$ cat config.mk
export PLATFORM = ihp-sg13g2
export DESIGN_NAME = transmission_8
export DESIGN_NICKNAME = d
export VERILOG_FILES = /design/src/rtl/transmission_8.sv
export SDC_FILE = /design/constraint.sdc
export NUM_CORES = 1
export LEC_CHECK = 0
export ABC_AREA = 1
export BUFFER_PORTS_ARGS = -buffer_cell sg13g2_buf_2
export CORE_AREA = 20 20 83 86
export CTS_BUF_LIST = sg13g2_buf_4
export DETAILED_ROUTE_END_ITERATION = 10
export DIE_AREA = 0 0 103 106
export PLACE_DENSITY = 0.36
export SLEW_MARGIN = 20
export SYNTH_ARGS = -nofsm -noshare
export SYNTH_HDL_FRONTEND = slang
export SYNTH_SLANG_ARGS = --single-unit
$ cat constraint.sdc
create_clock -name clk -period 0.9 [get_ports clk]
set_clock_uncertainty 0.2 [all_clocks]
set_input_delay 0.09 -clock clk [delete_from_list [all_inputs] [get_ports clk]]
set_output_delay 0.09 -clock clk [all_outputs]
set_load 0.1 [all_outputs]
$ cat src/rtl/transmission_8.sv
// Registered 8-channel single-wire transmission: an 8:1 mux feeds an active-low
// 1:8 demux over one shared line, with a single output register stage.
module transmission_8 (
    input  logic       clk,
    input  logic       rst_n,
    input  logic [7:0] iData,
    input  logic       A,
    input  logic       B,
    input  logic       C,
    output logic [7:0] oData
);

    logic [2:0] sel;
    logic       line;
    logic [7:0] nextData;

    assign sel  = {A, B, C};
    assign line = iData[sel];

    // 74x138-style decode: only the selected output follows the line, the rest idle high.
    always_comb begin
        nextData = 8'hFF;
        for (int k = 0; k < 8; k++) begin
            if (sel == 3'(k)) begin
                nextData[k] = line;
            end
        end
    end

    always_ff @(posedge clk) begin
        if (!rst_n) begin
            oData <= 8'hFF;
        end else begin
            oData <= nextData;
        end
    end

endmodule

==> summary.md, run 1 <==
| Metric | Value |
|---|---|
| Overall Global Routing Usage | 2.20% |
| Wire per inst | 18.9 µm |
| CP delay by family, top | buffers and inverters |
| Syn Area/Cell | 15.7 µm² |
| Initial Util | 19.5% |
| Biggest regs | oData (8) |
| Sequential share of the synthesized area | 53.2% |
| Post CTS Setup Buffer Count | 0 |
| Worst setup path end | oData[0] |
| CTS tree | built |
| Crit path depth | 1 |
| Outcome | complete, no violations |
| Ports | 21 |
| Post-synth top cells | 13 x nand2_1, 8 x dfrbpq_1, 6 x nand3_1, 6 x nor3_1 |
| Post-CTS Hold Fix Bufs | 0 |
| Nets | 97 |
| Initial DRC count | 7 |
| RSZ-0062 raised after global routing | false |
| Power Density | 705 nW/µm² |
| GPL Wtd Cong | 0.522 |
| # fillers | 274 |
| Hold Slack | 7.40 ps |
| Vias post-DR | 365 |
| WP buf/inv | 1 |
| Crit-path max cell delay | 210 ps |
| PnR Total Power | 0.740 mW |
| First-pass DRT Iterations | 2 |
| Clock slew at reported path FFs | 30 ps |
| Final count of negative-setup-slack endpoints | 0 |
| Initial antenna violation count | 0 |
| Worst Max-Slew Pin Slew | 216 ps |
| DP Wirelength | 1310 µm |
| Cells after Synth | 47 |
| Via count of the first global-routing pass | 426 |
| Num CTS Buffers | 3 |
| IO Port Bufs | 20 |
| Seq cells post-synth | 8 |
| Arr. time, crit path | 540 ps |
| Post-DRT Antenna Nets | 0 |
| Cell Area, Synth | 737 µm² |
| Routed wire length | 1550 µm |
| Num Clock Sinks | 8 |
| Hold WC Path Type | input port to flop |
| Yosys warnings | 1 |
| Top reg by flops | oData |
| Max FFs per register | 8 |
| Synth top area share | 53.2% |
| First-pass GRT wire length | 2420 µm |
| Clock Tree Root | buf_4 |
| Critical path data required time | 610 ps |
| Pins over their fanout limit | 0 |
| Core region area | 3770 µm² |
| Top-count cell post-synth | nand2_1 |
| Critical path class | flop to primary output |
| Worst relative slew slack | 91.4% |
| Fraction of the cycle the final worst path needs | 92.6% |
| Leakage | 172 nW |
| Area grow syn2layout | 42.4% |
| Minimum clock period | 833 ps |
| Peak VDD IR | 0.000971 V |
| Worst-path cell chain | buf_2 |
| MaxCap Viol Count | 0 |
| Synth cell types | 12 |
| # DRC | 0 |
| Die height | 106 µm |
| Placed cell areas | 1010 µm² |
| CP Launch Type | flop |
| ANT cells | 0 |
| Most used DFF post-synth | dfrbpq_1 |
| H-tree Lvls | 1 |
| Vias per inst | 4.45 |
| Fin. max-slew vios | 0 |
| Multi-input logic area | 308 µm² |
| Crit path launch | oData[0] |
| Sequential cell area | 392 µm² |
| Total congestion overflow | 0 |
| CP max stage cell | buf_2 |
| Crit path max fanout | 1 |
| Die width | 103 µm |
| Pin count of the biggest net entering global routing | 9 |
| Well Taps | 0 |
| Post-route cell area | 1050 µm² |
| Largest area contributor in the netlist | dfrbpq_1 |
| Final Hold Viols | 0 |
| Achievable Freq | 1.20 GHz |
| Clock Path Buffers | 2 |
| Die area | 10,900 µm² |
| Synth top area cells | dfrbpq_1 53%, nand2_1 13%, nand3_1 7.4%, nor3_1 7.4%, nor2b_1 3.7% |
| CP Capture Type | primary output |
| Rows | 16 |
| Fraction of layout cells with a size suffix above 1 | 35.4% |
| Resize count post-CTS | 0 |
## cell usage in the layout, fill, tap and decap left out, drive strengths merged
master / count
nor2: 3
nand3: 6
nor2b: 5
tiehi: 8
inv: 2
nand2b: 1
dfrbpq: 8
nor3: 6
nand2: 15
buf: 28
## power breakdown
group | internal [mW] | switching (mW)
clock network | 0.122 | 0.0733
registers | 0.441 | 0.000876
logic | 0.0368 | 0.0656
total | 0.600 | 0.140
## per-stage QoR
stage	setup TNS [ps]	cells	utilization (%)	setup WS, ps
floorplan	0	54	-	156
global placement	-905	79	26.6	-121
CTS	0	82	27.8	52.9
global route	0	82	27.8	32.3
detailed placement	-684	79	26.6	-94.2
finish	0	82	27.8	66.7
## cell type report
class | instances | share of cell area (%)
timing repair buffer | 25 | 20.8
sequential | 8 | 37.4
multi-input combinational | 36 | 29.4
tie | 8 | 5.54
clock buffer | 3 | 4.15
inverter | 2 | 2.77
## worst min-delay path by stage
stage / start / end / slack [ps] / cells past startpoint
2_1_floorplan: C / oData[0] / 3 / 2
3_3_place_gp: rst_n / oData[0] / 180 / 4
3_5_place_dp: rst_n / oData[1] / 170 / 4
4_1_cts: rst_n / oData[1] / 5 / 4
5_1_grt: rst_n / oData[5] / 30 / 4
6_report: rst_n / oData[1] / 7 / 4
## per-layer routing
layer	share of wire (%)	wire [µm]	global-route usage, %
Metal5	0	0	0
Metal4	0	0	0
Metal3	51	795	3.72
Metal2	49	758	5.29
## kinds of logic after synthesis
group	after synthesis	synth area share, %
other cells	1	0.985
flops	8	53.2
simple gates	36	41.9
buf+inv	2	3.94
No activity file was read; power rests on OpenSTA's default activity.
==> run 2: changes to the inputs <==
==> constraint.sdc (replaced) <==
create_clock -name clk -period 0.9 [get_ports clk]
set_clock_uncertainty 0.2 [all_clocks]
set_input_delay 0.18 -clock clk [delete_from_list [all_inputs] [get_ports clk]]
set_output_delay 0.18 -clock clk [all_outputs]
set_load 0.1 [all_outputs]
==> run 2 against run 1 <==
Net effect: combinational power grew 7%; fmax shrank 4.8%; die area did not move; final area increased by 7.6%; cell count did not move; via count is 0.27% lower; clock power hardly changed; largest power group unchanged.
==> summary.md, run 2 (synthesis gave the netlist of run 1 again) <==
| Metric | Value |
|---|---|
| First-pass GRT wire length | 2430 µm (+0.58%) |
| Die area | 10,900 µm² (unchanged) |
| Nets | 97 (unchanged) |
| GRT Metal3 Usage | 3.88% (+0.16 points) |
| Crit path depth | 1 (unchanged) |
| Hold WC Path Type | input port to flop |
| Die width | 103 µm (unchanged) |
| GR Util Metal4 | 0% (unchanged) |
| Fraction of the cycle the final worst path needs | 97.3% (+4.7 points) |
| Final WS setup | 24.6 ps (-42.1 ps) |
| Final count of negative-setup-slack endpoints | 0 (unchanged) |
| RSZ-0062 raised after global routing | true |
| Clock Path Buffers | 2 (unchanged) |
| Leakage | 169 nW (-1.5%) |
| Rows | 16 (unchanged) |
| CP delay by family, top | flip-flops |
| Crit path max fanout | 1 (unchanged) |
| CP Capture Type | primary output |
| CTS tree | built |
| Hold Path Stages | 4 (unchanged) |
| GPL Wtd Cong | 0.517 (-1.1%) |
| Worst relative slew slack | 94.9% (+3.5 points) |
| Vias post-DR | 364 (-0.27%) |
| Placed cell areas | 1010 µm² (unchanged) |
| Post-DRT Antenna Nets | 0 (unchanged) |
| H-tree Lvls | 1 (unchanged) |
| Fin. max-slew vios | 0 (unchanged) |
| Critical path data required time | 520 ps (-90 ps) |
| Initial antenna violation count | 0 (unchanged) |
| Post-route cell area | 1130 µm² (+7.6%) |
| Vias per inst | 4.44 (-0.27%) |
| First-pass DRT Iterations | 4 (+2) |
| Critical path class | flop to primary output |
| DP Wirelength | 1360 µm (+3.4%) |
| Clock Tree Root | buf_4 |
| Pin count of the biggest net entering global routing | 9 (unchanged) |
| Well Taps | 0 (unchanged) |
| WP buf/inv | 1 (unchanged) |
| Fraction of layout cells with a size suffix above 1 | 36.6% (+1.2 points) |
| Placed insts | 79 (unchanged) |
| Initial Util | 19.5% (unchanged) |
| Initial DRC count | 17 (+10) |
| Top reg by flops | oData |
| Minimum clock period | 875 ps (+42.1 ps) |
| Area grow syn2layout | 53.2% |
| MaxCap Viol Count | 0 (unchanged) |
| Worst-path cell chain | buf_4 |
| Achievable Freq | 1.14 GHz (-4.8%) |
| Via count of the first global-routing pass | 430 (+0.94%) |
| Commonest non-fill, non-tap cell in the layout | nand2_1 |
| # DRC | 0 (unchanged) |
| Metal2 Track Usage GR | 4.92% (-0.37 points) |
| Peak VDD IR | 0.000736 V (-24%) |
| Setup TNS | 0 ps (unchanged) |
| Num CTS Buffers | 3 (unchanged) |
| IO Port Bufs | 20 (unchanged) |
| Routed wire length | 1540 µm (-0.64%) |
| Clock slew at reported path FFs | 30 ps (about the same) |
| Total congestion overflow | 0 (unchanged) |
| # fillers | 273 (-0.36%) |
| Crit-path max cell delay | 170 ps (-40 ps) |
| Post CTS Setup Buffer Count | 0 (unchanged) |
| Busiest grt layer | Metal2 |
| Arr. time, crit path | 500 ps (-40 ps) |
| Num Clock Sinks | 8 (unchanged) |
| Most frequent cells in the layout | 12 x nand2_1, 11 x buf_2, 9 x buf_4 |
| ANT cells | 0 (unchanged) |
| PnR Total Power | 0.749 mW (+1.3%) |
| Power Density | 664 nW/µm² (-5.9%) |
| Final Hold Viols | 0 (unchanged) |
| Worst Max-Slew Pin Slew | 128 ps (-88.1 ps) |
| Final Util | 29.9% (+2.1 points) |
| Max FFs per register | 8 (unchanged) |
| Outcome | complete, no violations |
| CP Launch Type | flop |
| Die height | 106 µm (unchanged) |
| Biggest regs | oData (8) |
| CP max stage cell | dfrbpq_1 |
| Final cell count without fillers | 82 (unchanged) |
| Ports | 21 (unchanged) |
| Overall Global Routing Usage | 2.17% (-0.029 points) |
| Pre-CTS setup slack | -140 ps (-45.8 ps) |
| Wire per inst | 18.8 µm (-0.64%) |
| Hold Slack | 95.9 ps (+88.5 ps) |
| Core region area | 3770 µm² (unchanged) |
| Pins over their fanout limit | 0 (unchanged) |
## run 2: changes by cell type in the layout (fill, tap and decap cells not counted)
cell     before  now
nand2_2       2    3
nand2_1      13   12
buf_8         0    3
buf_2        20   11
buf_4         3    9
## run 2: cell type report
cell class | count | area [µm²] | area share, %
multi-input cells | 36 | 312 | 27.7
repair buffers | 25 | 294 | 26.0
clock buffers | 3 | 43.5 | 3.86
tie cells | 8 | 58.1 | 5.14
flip-flops and latches | 8 | 392 | 34.7
inverters | 2 | 29.0 | 2.57
## run 2: repair_timing
item	in CTS	in global routing
resized for setup	8	5
endpoints found under the setup margin	8	11
hold buffers	0	0
gates cloned	0	0
pin swaps	0	1
## run 2: per-layer routing
layer / wire (µm) / share of wire [%]
Metal5: 0 / 0
Metal2: 732 / 47
Metal4: 0 / 0
Metal3: 810 / 52
## run 2: tightest hold or removal path, stage by stage
cell	delay [ps]
buf_2	60
nand2_1	70
nor2_1	50
nand2_1	30
## run 2: path summary, 6_finish.rpt
path / from / endpoint / slack, ps
max: oData[7] / oData[7] / 20
min: rst_n / oData[5] / 100
## run 2: power breakdown
| group | internal [mW] | switching, mW |
|---|---|---|
| clock network | 0.122 | 0.0751 |
| logic | 0.0434 | 0.0660 |
| registers | 0.441 | 0.00159 |
==> run 3: changes to the inputs <==
--- a/config.mk
+++ b/config.mk
@@ -11,7 +11,6 @@
 export CTS_BUF_LIST = sg13g2_buf_4
 export DETAILED_ROUTE_END_ITERATION = 10
 export DIE_AREA = 0 0 103 106
-export PLACE_DENSITY = 0.36
 export SLEW_MARGIN = 20
 export SYNTH_ARGS = -nofsm -noshare
 export SYNTH_HDL_FRONTEND = slang
==> run 3 against run 2 <==
Net effect: combinational power about the same; sequential share of layout area is 0.40 points higher; count of clock-buffer cells in the layout did not move; sequential power about the same.
==> summary.md, run 3 (synthesis gave the netlist of run 1 again) <==
| Metric | Value |
|---|---|
| Clock Path Buffers | 2 (unchanged) |
| CP max stage cell | dfrbpq_1 |
| Rows | 16 (unchanged) |
| Clk pwr share | 25.5% (-0.8 points) |
| Worst relative slew slack | 95.5% (+0.56 points) |
| Worst-path cell chain | buf_4 |
| Vias post-DR | 394 (+8.2%) |
| Well Taps | 0 (unchanged) |
| Area grow syn2layout | 51.5% |
| DP Wirelength | 1320 µm (-2.9%) |
| Via count of the first global-routing pass | 435 (+1.2%) |
| Final Util | 29.6% (-0.34 points) |
| Fin. max-slew vios | 0 (unchanged) |
| MaxCap Viol Count | 0 (unchanged) |
| Final cell count without fillers | 82 (unchanged) |
| Num Clock Sinks | 8 (unchanged) |
| Nets | 97 (unchanged) |
| Worst Max-Slew Pin Slew | 114 ps (-13.9 ps) |
| Initial Util | 19.5% (unchanged) |
| GPL Wtd Cong | 0.553 (+7.1%) |
| Hold Path Stages | 4 (unchanged) |
| Outcome | complete, no violations |
| Pint | 0.606 mW (-0.15%) |
| Wire per inst | 18.0 µm (-4.5%) |
| Minimum clock period | 875 ps (-0.810 ps) |
| Pin count of the biggest net entering global routing | 9 (unchanged) |
| Final count of negative-setup-slack endpoints | 0 (unchanged) |
| Initial DRC count | 15 (-2) |
| Max FFs per register | 8 (unchanged) |
| Net Sw Power | 0.134 mW (-6.4%) |
| Fraction of layout cells with a size suffix above 1 | 35.4% (-1.2 points) |
| Final Hold Viols | 0 (unchanged) |
| CTS tree | built |
| Leakage | 170 nW (+0.49%) |
| Overall Global Routing Usage | 2.09% (-0.077 points) |
| Clock Tree Root | buf_4 |
| Flop pwr share | 59.9% (+0.8 points) |
| Achievable Freq | 1.14 GHz (about the same) |
| Ports | 21 (unchanged) |
| Commonest non-fill, non-tap cell in the layout | nand2_1 |
| Worst setup path end | oData[3] |
| Metal3 WL | 891 µm (+10%) |
| Arr. time, crit path | 490 ps (about the same) |
| Core region area | 3770 µm² (unchanged) |
| Hold WC Path Type | input port to flop |
| IO Port Bufs | 20 (unchanged) |
| # DRC | 0 (unchanged) |
| Top sig layer | Metal3 |
| Crit-path max cell delay | 180 ps (about the same) |
| Total congestion overflow | 0 (unchanged) |
| Power Density | 663 nW/µm² (-0.21%) |
| Die area | 10,900 µm² (unchanged) |
| Clock slew at reported path FFs | 30 ps (about the same) |
| RSZ-0062 raised after global routing | false |
| Critical path data required time | 520 ps (about the same) |
| CP delay by family, top | flip-flops |
| Top reg by flops | oData |
| Peak VDD IR | 0.000856 V (+16%) |
| Post-DRT Antenna Nets | 0 (unchanged) |
| First-pass DRT Iterations | 2 (-2) |
| ANT cells | 0 (unchanged) |
| Metal2 WL | 582 µm (-20%) |
| First-pass GRT wire length | 2420 µm (-0.58%) |
| Combinational Power Share | 14.5% (about the same) |
| Initial antenna violation count | 0 (unchanged) |
| Vias per inst | 4.80 (+8.2%) |
| CP Launch Type | flop |
| Critical path class | flop to primary output |
| Biggest regs | oData (8) |
| H-tree Lvls | 1 (unchanged) |
| Placed insts | 79 (unchanged) |
| Die width | 103 µm (unchanged) |
| Pins over their fanout limit | 0 (unchanged) |
| Crit path depth | 1 (unchanged) |
| WP buf/inv | 1 (unchanged) |
| Metal4 wire len | 0 µm (unchanged) |
| Routed wire length | 1470 µm (-4.5%) |
| Crit path max fanout | 1 (unchanged) |
| CP Capture Type | primary output |
| Crit path launch | oData[3] |
| Most frequent cells in the layout | 13 x nand2_1, 11 x buf_2, 10 x buf_4 |
| Fraction of the cycle the final worst path needs | 97.2% (about the same) |
| Sw Ratio | 18.1% (-0.97 points) |
| Die height | 106 µm (unchanged) |
| Num CTS Buffers | 3 (unchanged) |
==> run 3: changes by cell type in the layout (fill, tap and decap cells not counted) <==
cell | before | now
nand2_1 | 12 | 13
buf_4 | 9 | 10
nand2_2 | 3 | 2
buf_8 | 3 | 2
==> run 3: per-layer routing <==
metal   track usage [%]  vias to the layer above
Metal2             4.09                      173
Metal3             4.21                        0
Metal5                0                        -
Metal4                0                        0
Metal1                -                      221
==> run 3: area by class of cell <==
class	instances	area, µm²
repair buffers	25	285
multi-input cells	36	308
inverters	2	29.0
clock buffers	3	43.5
fillers	266	2660
tie cells	8	58.1
flip-flops and latches	8	392
==> run 3: how the worst min path moves through the flow <==
| stage | slack (ps) | start | endpoint |
|---|---|---|---|
| final | 100 | rst_n | oData[1] |
| after global routing | 130 | rst_n | oData[5] |
| after CTS | 100 | rst_n | oData[1] |
| after detailed placement | 260 | rst_n | oData[1] |
| after global placement | 260 | rst_n | oData[6] |
| after floorplan | 90 | C | oData[0] |
==> run 3: repair_timing <==
item / CTS / global route
pin swaps: 0 / 1
setup buffers: 0 / 0
hold buffers: 0 / 0
resized for setup: 8 / 3
setup endpoints to repair: 8 / 9
==> run 3: stage by stage <==
| step | hold WS [ps] | worst slack (ps) | power (mW) | cell area [µm²] | setup TNS [ps] |
|---|---|---|---|---|---|
| floorplan | 92.5 | 66.1 | 0.507 | 787 | 0 |
| global placement | 259 | -103 | 0.547 | 1010 | -791 |
| detailed placement | 263 | -106 | 0.548 | 1010 | -808 |
| CTS | 99.1 | 14.4 | 0.741 | 1090 | 0 |
| global route | 131 | 3.32 | 0.762 | 1120 | 0 |
| finish | 99.5 | 25.4 | 0.739 | 1120 | 0 |
==> run 3: power by group through the flow <==
stage	Sequential (mW)	Combinational (mW)	Clock [mW]
after floorplan	0.470	0.0371	0
after global placement	0.446	0.101	0
after detailed placement	0.446	0.102	0
after CTS	0.443	0.106	0.193
after global routing	0.443	0.117	0.201
final	0.443	0.108	0.189
